## config.mk

```make
export PLATFORM = ihp-sg13g2
export DESIGN_NAME = circuit_sweep
export DESIGN_NICKNAME = d
export VERILOG_FILES = /design/src/rtl/circuit_pkg.sv /design/src/rtl/settle_timer.sv /design/src/rtl/circuit_sweep.sv
export SDC_FILE = /design/constraint.sdc
export NUM_CORES = 1
export LEC_CHECK = 0
export ABC_CLOCK_PERIOD_IN_PS = 1200
export BUFFER_PORTS_ARGS = -buffer_cell sg13g2_buf_2
export CORE_MARGIN = 35
export CORE_UTILIZATION = 25
export CTS_BUF_LIST = sg13g2_buf_8
export CTS_CLUSTER_DIAMETER = 80
export DETAILED_ROUTE_END_ITERATION = 6
export GPL_TIMING_DRIVEN = 0
export SYNTH_ARGS = -nofsm -noshare
export SYNTH_HDL_FRONTEND = slang
export SYNTH_SLANG_ARGS = --single-unit
```

## constraint.sdc

```tcl
create_clock -name clk -period 1.2 [get_ports clk]
set_input_delay 0.24 -clock clk [delete_from_list [all_inputs] [get_ports clk]]
set_output_delay 0.24 -clock clk [all_outputs]
set_load 0.05 [all_outputs]
```

## src/rtl/circuit_pkg.sv

```systemverilog
// circuit_pkg: shared FSM states and vector geometry for the exhaustive circuit sweep
package circuit_pkg;
  typedef enum logic [1:0] {IDLE, RUN, DONE} state_e;
  localparam int NUM_VECTORS = 8;
  localparam int VEC_W = 3;
endpackage

```

## src/rtl/settle_timer.sv

```systemverilog
// settle_timer: counts cycles a vector has been held and flags the sampling cycle
module settle_timer #(
  parameter int SETTLE = 2
) (
  input  logic clk,
  input  logic reset,
  input  logic clear,
  output logic last
);
  localparam int CW = (SETTLE < 2) ? 1 : $clog2(SETTLE + 1);
  localparam logic [CW-1:0] LAST = CW'(SETTLE - 1);
  logic [CW-1:0] cnt_q, cnt_d;
  assign last = cnt_q == LAST;
  // restart at zero when idle or on each sample, else keep counting
  always_comb cnt_d = (clear || last) ? '0 : cnt_q + CW'(1);
  // hold-time counter register
  always_ff @(posedge clk) cnt_q <= reset ? '0 : cnt_d;
endmodule

```

## src/rtl/circuit_sweep.sv

```systemverilog
// circuit_sweep: drives all {a,b,c} vectors, captures f into a truth table and grades it
module circuit_sweep
  import circuit_pkg::*;
#(
  parameter int SETTLE = 2,
  parameter logic [7:0] EXPECTED = 8'h00
) (
  input  logic       clk,
  input  logic       reset,
  input  logic       start,
  input  logic       f,
  output logic       a,
  output logic       b,
  output logic       c,
  output logic       busy,
  output logic       done,
  output logic [7:0] truth,
  output logic [7:0] mismatch,
  output logic       pass
);
  localparam logic [VEC_W-1:0] LAST_IDX = VEC_W'(NUM_VECTORS - 1);
  if (SETTLE < 1) begin : g_bad_settle
    $error("circuit_sweep: SETTLE must be at least 1");
  end
  state_e state_q, state_d;
  logic [VEC_W-1:0] idx_q, idx_d;
  logic [NUM_VECTORS-1:0] truth_q, truth_d;
  logic pass_q, pass_d, busy_q, done_q, last;
  settle_timer #(.SETTLE(SETTLE)) u_timer (
    .clk  (clk),
    .reset(reset),
    .clear(state_q != RUN),
    .last (last)
  );
  // sweep sequencing: start from IDLE/DONE, capture each vector when its hold time ends
  always_comb begin
    state_d = state_q;
    idx_d   = idx_q;
    truth_d = truth_q;
    pass_d  = pass_q;
    case (state_q)
      RUN: begin
        if (last) begin
          truth_d[idx_q] = f;
          if (idx_q == LAST_IDX) begin
            state_d = DONE;
            pass_d  = truth_d == EXPECTED;
          end else begin
            idx_d = idx_q + VEC_W'(1);
          end
        end
      end
      default: begin
        if (start) begin
          state_d = RUN;
          idx_d   = '0;
          truth_d = '0;
          pass_d  = 1'b0;
        end
      end
    endcase
  end
  // state, vector index, captured table and status flags
  always_ff @(posedge clk) begin
    if (reset) begin
      state_q <= IDLE;
      idx_q   <= '0;
      truth_q <= '0;
      pass_q  <= 1'b0;
      busy_q  <= 1'b0;
      done_q  <= 1'b0;
    end else begin
      state_q <= state_d;
      idx_q   <= idx_d;
      truth_q <= truth_d;
      pass_q  <= pass_d;
      busy_q  <= state_d == RUN;
      done_q  <= state_d == DONE;
    end
  end
  assign {a, b, c} = idx_q;
  assign busy      = busy_q;
  assign done      = done_q;
  assign truth     = truth_q;
  assign mismatch  = truth_q ^ EXPECTED;
  assign pass      = pass_q;
endmodule

```

==> results.md, run 1 <==
- GPL Wtd Cong: ~0.5
- Critical path class: reg2reg
- Worst-Skew Late Latency: 0.14 ns
- Fin crit period: around 1.1 ns
- Largest net degree at the start of global routing: 9
- Die ar.: about 25,000 um2
- Multi-input gate area: 797 um2
- Switching part of the total: 15.6%
- Std-Cell Rows: 22
- Register-to-Register Setup Slack: 0.07 ns
- Fin Setup TNS: 0 ns
- Static Leakage: slightly above 300 nW
- H-tree lvl count: 2
- Cell area power density: 562 nW/um2
- HPWL after detailed placement: approximately 3400 um
- Status: finished clean
- Period utilisation layout: 94.4%
- Final hold viol count: 0
- Required time worst endpoint: 1.21 ns
- Pins over their fanout limit: 0
- Post-route cell area: between 2000 and 2500 um2
- TritonCTS clock tree: done
- Comb power frac: 6.1%
- Simple-gate share of the synthesized area: between 20 and 25%
- Final nets: ~180
- First-pass GRT wire length: about 6300 um
- Min Hold Slack: approximately 0.24 ns
- Fraction of layout cells with a size suffix above 1: 25.6%
- Critical path data arrival time: 1.14 ns
- Core area: 7220 um2
- Worst hold start: reset
- Layout area overhead: 29.7%
- Clk root buf: buf_8
- Critical path depth: 7
- Port Buffers: 24
- DR iter-0 viols: 18
- Count of cell types in the netlist: 28
- Initial antenna violation count: 0
- Die Y: 157 um
- Die width: 157 um
- TritonCTS buffer count: 5
- YS warnings: 1
- Worst path bufs/invs: 2
- Cell count of the worst reg-to-reg path: 7
- Synthesized cell area: roughly 1900 um2
- Non-filler cells in the finished layout: 180
- First-pass DRT Iterations: 4
- Critical Path Sink Type: flop
- Max Root-Sink Buffers: 2
- Critical path's top delay family: simple AND/OR/NAND/NOR gates
- Ant diodes: 0
- Slowest stage delay, CP: 0.19 ns
- Post-synthesis mux area share: 2.88%
- Vias in the first global route: 1,019
- RSZ-0062 raised after global routing: no
- Clock power frac: 34.2%
- Antenna Nets Post-Route: 0
- Worst Hold Class: in2reg
- Synthesized area per cell: 15.5 um2
- Wire length per cell: 23.3 um
- Commonest non-fill, non-tap cell in the layout: buf_2
- Critical path fanouts, max: 8
- Clock-pin transition on the worst setup and hold timing paths: 0.03 ns
- Worst Setup SP: idx_q[2]
- Compound-gate portion of the synthesized area: between 10% and 20%
- IO Count: 26
- Initial Util: 26.2%
- Well Taps: 0
- Main combinational cell family by area after synthesis: simple AND/OR/NAND/NOR gates
- Final Skew: 0.00147 ns
- Placed cells: 170
- Crit path cell chain: buf_8 -> buf_2 -> nand2b_2 -> mux2_1 -> o21ai_1 -> nand4_1 -> o21ai_1
- Cell Area, Placed: 2280 um2
- Worst setup SP type: flop
- Residual DRC: 0
- Int Power: 1.16 mW
- Relative slew slack: 92.2%
- Slew Viols, Final: 0
- Seq/Total Area, Yosys: 46.6%
- Fmax: 883 MHz
- Max Cap Viol: 0
- Clock sink count: 18
- Max VDD drop: 2.26 mV
- Vias per inst: 5.44
- Worst-Margin Slew: 0.196 ns
- GRT Util Overall: 2.42%
- Hold Path Depth: 2
- Reg area: a little under 900 um2
- Hold buffer count at CTS: 0
- FF-to-FF Start: idx_q[2]
- Total gr overflow: 0
- Most frequent CP cell: o21ai_1
- FF-to-FF End: pass
- Sw power: 216 uW
- Slowest CP cell: dfrbpq_1
- Worst setup endpoint: pass
- Seq cells post-synth: 18
- Post-Synthesis Cells: 122
- Final wirelength: between 4000 and 5000 um
- Via Count: 979
- XOR/XNOR share of the synthesized area: 0%
- Most frequent cells in the layout: buf_2, dfrbpq_1, tiehi
- Final setup vio count: 0
- Reg power frac: 59.7%
- Filler Cells Inserted: 501
-- area by class of cell --
class                      instances  share of cell area (%)
sequential                        18                    35.9
multi-input combinational         81                    32.4
inverter                           6                    1.33
clock buffer                       5                    4.80
timing repair buffer              34                    12.0
clock inverter                     2                   0.443
buffer                            16                    7.69
tie                               18                    5.32
-- worst register-to-register path, stage by stage, from the launching register on --
cell and delay, ns:
dfrbpq_1 0.19, buf_8 0.08, buf_2 0.11, nand2b_2 0.12, mux2_1 0.17, o21ai_1 0.09, nand4_1 0.13, o21ai_1 0.11
-- state kept, by name, indices dropped and copies added, names as in the netlist --
register / flops
mismatch: 8
idx_q: 3
state_q: 2
u_timer.cnt_q: 2
busy: 1
done: 1
pass: 1
-- worst min-delay path by stage --
stage	endpoint
floorplan	u_timer.cnt_q[0]
global placement	u_timer.cnt_q[0]
detailed placement	u_timer.cnt_q[1]
CTS	mismatch[0]
global route	mismatch[0]
finish	mismatch[0]
-- repair_timing --
item,4_1_cts,5_1_grt
setup buffers,2,1
endpoints found under the setup margin,1,5
pin swaps,1,1
resized for setup,2,4
-- power by group through the flow --
stage          combinational [mW]  clock [mW]  sequential (mW)
4_1_cts                    0.0812       0.485            0.824
3_5_place_dp               0.0808           0            0.831
2_1_floorplan              0.0518           0            0.837
6_report                   0.0848       0.472            0.824
3_3_place_gp               0.0764           0            0.830
5_1_grt                    0.0939       0.506            0.824
-- per-layer routing --
layer	up-vias	routed length, um	track usage, %
Metal5	-	0	0
Metal3	22	1880	3.91
Metal2	440	2210	5.98
Metal1	517	-	-
Metal4	0	109	0
-- synth_stat cells --
| cell | n | area (um2) |
|---|---|---|
| dfrbpq_1 | 18 | 882 |
| nor2_1 | 16 | 116 |
| o21ai_1 | 13 | 118 |
| a22oi_1 | 10 | 108 |
| buf_1 | 9 | 65.3 |
| and2_1 | 7 | 63.5 |
| nor3_1 | 7 | 63.5 |
| a21oi_1 | 6 | 54.4 |
| inv_1 | 6 | 32.7 |
| nor2b_1 | 4 | 36.3 |
| buf_4 | 3 | 43.5 |
| buf_8 | 3 | 70.8 |
| mux2_1 | 3 | 54.4 |
| nand2b_1 | 2 | 18.1 |
| or2_1 | 2 | 18.1 |
| a21o_1 | 1 | 12.7 |
| a221oi_1 | 1 | 14.5 |
| buf_2 | 1 | 9.07 |
| nand2_1 | 1 | 7.26 |
| nand2_2 | 1 | 10.9 |
| nand2b_2 | 1 | 14.5 |
| nand3_1 | 1 | 9.07 |
| nand4_1 | 1 | 10.9 |
| nor2_2 | 1 | 10.9 |
| nor2b_2 | 1 | 12.7 |
| or3_1 | 1 | 12.7 |
| or4_1 | 1 | 14.5 |
| tiehi | 1 | 7.26 |
-- logic make-up after synthesis --
logic type	count (synthesis)
compound gates	31
mux	3
simple gates	47
other cells	1
buf+inv	22
flops	18
-- per-stage QoR --
stage          utilization [%]  worst slack [ns]  total power [mW]
2_1_floorplan                -            0.0894             0.888
3_3_place_gp              30.9             0.167             0.907
3_5_place_dp              31.6          -0.00147             0.911
4_1_cts                   33.7            0.0238              1.39
5_1_grt                   34.0           0.00451              1.42
6_report                  34.0            0.0676              1.38
Power figures use the tool's default switching activity.
==> run 2, diff against run 1 <==
Settings changed: ABC_CLOCK_PERIOD_IN_PS 1200 to 1050.
Clock period 1.2 ns to 1.05 ns, I/O delays scaled along.
==> run 2 against run 1 <==
  * Clock skew about the same
  * Sequential power grew 15%
  * Combinational power grew 34%
  * Worst setup slack worse by 0.059 ns
  * Register-to-register slack worse by 0.06 ns
  * Die area unchanged
  * Critical path depth decreased by 1
  * Clock power up 14%
  * Worst hold slack got worse by 0.022 ns
  * Maximum frequency is 8.7% higher
  * Via count grew 2.3%
==> results.md, run 2 (synthesis results as in run 1) <==
- First-pass GRT wire length: between 6000 and 7000 um
- Status: finished clean
- Port Buffers: 24
- Clock sink count: 18
- TritonCTS buffer count: 5
- FF-to-FF End: pass
- Initial antenna violation count: 0
- Die width: 157 um
- Fmax: 960 MHz
- Max Cap Viol: 0
- Worst Setup SP: idx_q[2]
- Vias in the first global route: between 900 and 1,000
- Static Leakage: between 200 and 300 nW
- Layout area overhead: 38.4%
- Critical path fanouts, max: 6
- Worst setup SP type: flop
- Max VDD drop: 2.07 mV
- First-pass DRT Iterations: 4
- Register-to-Register Setup Slack: 0.008 ns
- Largest net degree at the start of global routing: 9
- Worst Hold Class: in2reg
- Fin util: 36.3%
- IO Count: 26
- Critical path data arrival time: between 1 and 1.5 ns
- RSZ-0062 raised after global routing: yes
- Residual DRC: 0
- Wire length per cell: around 24 um
- Worst setup endpoint: pass
- Required time worst endpoint: approximately 1.1 ns
- Min Hold Slack: between 0.2 and 0.25 ns
- Clk root buf: buf_8
- Worst-Margin Slew: around 0.19 ns
- Max FFs per register: 8
- Antenna Nets Post-Route: 0
- Ant diodes: 0
- Well Taps: 0
- Cell count of the worst reg-to-reg path: 6
- Commonest non-fill, non-tap cell in the layout: buf_1
- Std-Cell Rows: 22
- Cell area power density: 609 nW/um2
- Fin crit period: 1.04 ns
- FF-to-FF Start: idx_q[2]
- Pins over their fanout limit: 0
- Via Count: ~1,000
- GPL Wtd Cong: between 0.5 and 0.6
- Slew Viols, Final: 0
- H-tree lvl count: 2
- Critical path class: reg2reg
- HPWL after detailed placement: between 3000 and 4000 um
- Core area: 7220 um2
- Total gr overflow: 0
- DR iter-0 viols: 29
- Metal3 wire len: 1900 um
- Worst-Skew Late Latency: roughly 0.14 ns
- Initial Util: between 20% and 30%
- Vias per inst: approximately 5.3
- GRT Util Overall: 2.43%
- Final Skew: ~0.0016 ns
- Final setup vio count: 0
- Fraction of layout cells with a size suffix above 1: 26.8%
- Max Root-Sink Buffers: 2
- Period utilisation layout: 99.2%
- Most frequent cells in the layout: buf_1, buf_2, tiehi
- Final nets: 194
- Hold buffer count at CTS: 0
- TritonCTS clock tree: done
- Metal4 routed WL: 100 um
- Die Y: around 160 um
- Clock-pin transition on the worst setup and hold timing paths: 0.02 ns
- Final hold viol count: 0
- Die ar.: 24,700 um2
- Critical Path Sink Type: flop
- Final wirelength: around 4600 um
- Metal2 wire length: about 2600 um
- Relative slew slack: between 90% and 100%
-- run 2: power breakdown --
group / total, mW / internal [mW] / switching [mW]
combinational: 0.114 / 0.0472 / 0.0666
clock: 0.538 / 0.356 / 0.182
sequential: 0.945 / 0.941 / 0.00410
-- run 2: worst min-delay path by stage --
stage / from / to / slack [ns] / cells after the start
2_1_floorplan: u_timer.cnt_q[0] / u_timer.cnt_q[0] / 0.24 / 1
3_3_place_gp: u_timer.cnt_q[0] / u_timer.cnt_q[0] / 0.25 / 1
3_5_place_dp: u_timer.cnt_q[1] / u_timer.cnt_q[1] / 0.26 / 1
4_1_cts: reset / mismatch[0] / 0.22 / 2
5_1_grt: reset / mismatch[0] / 0.22 / 2
6_report: reset / mismatch[0] / 0.22 / 2
-- run 2: through the flow --
step	std cells	power, mW	area [um2]	TNS (ns)	worst slack (ns)
after CTS	182	1.60	2500	-0.00886	-0.00886
after detailed placement	170	1.04	2290	-0.768	-0.134
after global routing	190	1.65	2620	-0.118	-0.0653
after global placement	163	1.04	2240	0	0.0240
after floorplan	139	1.02	2020	0	0.00187
final	190	1.60	2620	0	0.00814
-- run 2: area by class of cell --
cell class | count | area, um2
Multi-Input combinational cell | 81 | 806
Inverter | 6 | 32.7
Clock buffer | 5 | 118
Tie cell | 18 | 131
Buffer | 13 | 132
Fill cell | 481 | 4600
Timing Repair Buffer | 47 | 501
Sequential cell | 18 | 889
Clock inverter | 2 | 10.9
-- run 2: metal layers --
metal	GRT usage (%)	vias to the layer above	part of all wire (%)
Metal4	0	0	2.2
Metal1	-	545	-
Metal5	0	-	0
Metal3	3.57	16	41
Metal2	6.48	441	56
-- run 2: repair_timing --
item,CTS,global route
resized for setup,13,11
setup endpoints to repair,11,13
setup buffers,5,11
pin swaps,3,4
-- run 2: worst max-delay path: stages, from the launching register on --
cell and delay [ns]:
dfrbpq_2 0.21, buf_16 0.08, nand2b_2 0.09, mux2_1 0.16
o21ai_1 0.10, nand4_1 0.16, o21ai_1 0.12
==> run 3, diff against run 2 <==
Settings changed: CORE_AREA set to 35 35 98 101, CORE_MARGIN 35 to not set, CORE_UTILIZATION 25 to not set, DIE_AREA set to 0 0 133 136, PLACE_DENSITY set to 0.73.
==> run 3 against run 2 <==
  * Worst hold slack worse by 0.0052 ns
  * Via count up 5.7%
  * Flip-flop and latch count unchanged
  * Wire length up 2.1%
  * Maximum frequency up 4.0%
  * Critical path type unchanged
  * Largest cell class unchanged
==> results.md, run 3 (synthesis results as in run 1) <==
- Status: finished clean
- Core area: between 3000 and 4000 um2
- Switching part of the total: 16.5%
- DR iter-0 viols: 84
- Filler Cells Inserted: 196
- Critical path data arrival time: 0.99 ns
- Comb power frac: 7.0%
- Critical path fanouts, max: 8
- Int Power: between 1 and 1.5 mW
- Worst min-delay path endpoint: mismatch[0]
- Min Hold Slack: 0.214 ns
- Period utilisation layout: between 90% and 100%
- Fraction of layout cells with a size suffix above 1: 27.0%
- Fmax: ~1000 MHz
- GPL Wtd Cong: 0.488
- Commonest non-fill, non-tap cell in the layout: buf_2
- Required time worst endpoint: 1.03 ns
- GRT Util Overall: 3.44%
- Port Buffers: 24
- Relative slew slack: 92.4%
- Std-Cell Rows: 16
- Largest net degree at the start of global routing: 9
- Well Taps: 0
- Total gr overflow: 0
- Worst Hold Class: in2reg
- Residual DRC: 0
- RSZ-0062 raised after global routing: yes
- Crit path cell chain: nor2b_2 -> nand2_2 -> buf_8 -> buf_16 -> or2_1 -> a221oi_1
- Layout area overhead: 37.3%
- Clk root buf: buf_8
- Wire length per cell: 24.7 um
- Clock power frac: 34.3%
- FF-to-FF Start: state_q[0]
- HPWL after detailed placement: approximately 3400 um
- Ant diodes: 0
- Final Skew: 0.00488 ns
- Vias in the first global route: between 1,000 and 1,500
- FF-to-FF End: idx_q[2]
- Max FFs per register: 8
- Vias per inst: 5.60
- Max Cap Viol: 0
- Worst-Skew Late Latency: 0.14 ns
- Die width: 133 um
- Worst path bufs/invs: 2
- Initial antenna violation count: 0
- Slowest stage delay, CP: approximately 0.18 ns
- Static Leakage: 92.8 nW
- Initial Util: 49.8%
- Max Root-Sink Buffers: 2
- Hold Path Depth: 2
- Die Y: about 140 um
- Hold buffer count at CTS: 0
- Clock-pin transition on the worst setup and hold timing paths: approximately 0.03 ns
- Critical Path Sink Type: flop
- Final setup vio count: 0
- Register-to-Register Setup Slack: 0.05 ns
- Reg power frac: a little under 60%
- H-tree lvl count: 2
- First-pass GRT wire length: 6750 um
- Worst hold start: reset
- Final nets: 193
- Final wirelength: 4670 um
- Slew Viols, Final: 0
- IO Count: 26
- First-pass DRT Iterations: 4
- Sw power: ~260 uW
- Slowest CP cell: dfrbpq_2
- Final hold viol count: 0
- Most frequent cells in the layout: buf_2, buf_1, tiehi
- Cell area power density: 618 nW/um2
- Via Count: 1,059
- Fin crit period: 1.00 ns
- Cell count of the worst reg-to-reg path: 6
- TritonCTS buffer count: 5
- Pins over their fanout limit: 0
- Antenna Nets Post-Route: 0
- Worst-Margin Slew: 0.192 ns
- Max VDD drop: 3.40 mV
- Fin util: between 60% and 70%
- Critical path's top delay family: simple AND/OR/NAND/NOR gates
- TritonCTS clock tree: done
- Die ar.: 18,100 um2
- Clock sink count: 18
- Critical path class: reg2reg
- Worst setup SP type: flop
run 3: stage by stage:
stage          setup TNS [ns]  total power [mW]  setup slack (ns)  area [um2]  cells
4_1_cts                     0              1.60            0.0105        2470    178
6_report                    0              1.61            0.0484        2600    189
3_3_place_gp                0              1.04            0.0641        2240    163
2_1_floorplan               0              1.02           0.00187        2020    139
5_1_grt               -0.0956              1.65           -0.0387        2600    189
3_5_place_dp           -0.872              1.04            -0.143        2290    170
run 3: power groups by stage:
| stage | clock (mW) | sequential [mW] | combinational (mW) |
|---|---|---|---|
| global placement | 0 | 0.949 | 0.0865 |
| detailed placement | 0 | 0.949 | 0.0936 |
| CTS | 0.559 | 0.942 | 0.102 |
| floorplan | 0 | 0.956 | 0.0592 |
| global route | 0.581 | 0.944 | 0.122 |
| finish | 0.550 | 0.943 | 0.112 |
run 3: area by class of cell:
class / count / area (um2) / area share, %
inverters: 6 / 32.7 / 1.26
tie cells: 18 / 131 / 5.03
repair buffers: 46 / 483 / 18.6
clock inverters: 2 / 10.9 / 0.419
multi-input cells: 81 / 798 / 30.7
plain buffers: 13 / 136 / 5.24
clock buffers: 5 / 118 / 4.54
flip-flops and latches: 18 / 889 / 34.2
run 3: worst max-delay path by stage:
| stage | end | from | cells past startpoint | slack [ns] |
|---|---|---|---|---|
| floorplan | pass | idx_q[0] | 6 | 0.002 |
| global placement | mismatch[3] | state_q[0] | 6 | 0.06 |
| detailed placement | pass | idx_q[2] | 7 | -0.14 |
| CTS | pass | idx_q[2] | 6 | 0.01 |
| global route | idx_q[2] | u_timer.cnt_q[0] | 6 | -0.04 |
| finish | idx_q[2] | state_q[0] | 6 | 0.05 |
run 3: worst register-to-register path, stage by stage (launching register included):
cell	delay, ns
dfrbpq_2	0.18
nor2b_2	0.14
nand2_2	0.10
buf_8	0.10
buf_16	0.07
or2_1	0.10
a221oi_1	0.16
run 3: layer usage:
metal	track usage, %	wire [um]
Metal2	8.95	2430
Metal3	5.26	2040
Metal4	0	209
Metal5	0	0
run 3: timing repair:
action                     in CTS  in global routing
gates resized for setup        15                  9
setup endpoints to repair      11                 14
setup buffers                   2                 13
hold endpoints to repair        0                  0
pin swaps                       6                 11
cloned                          0                  0
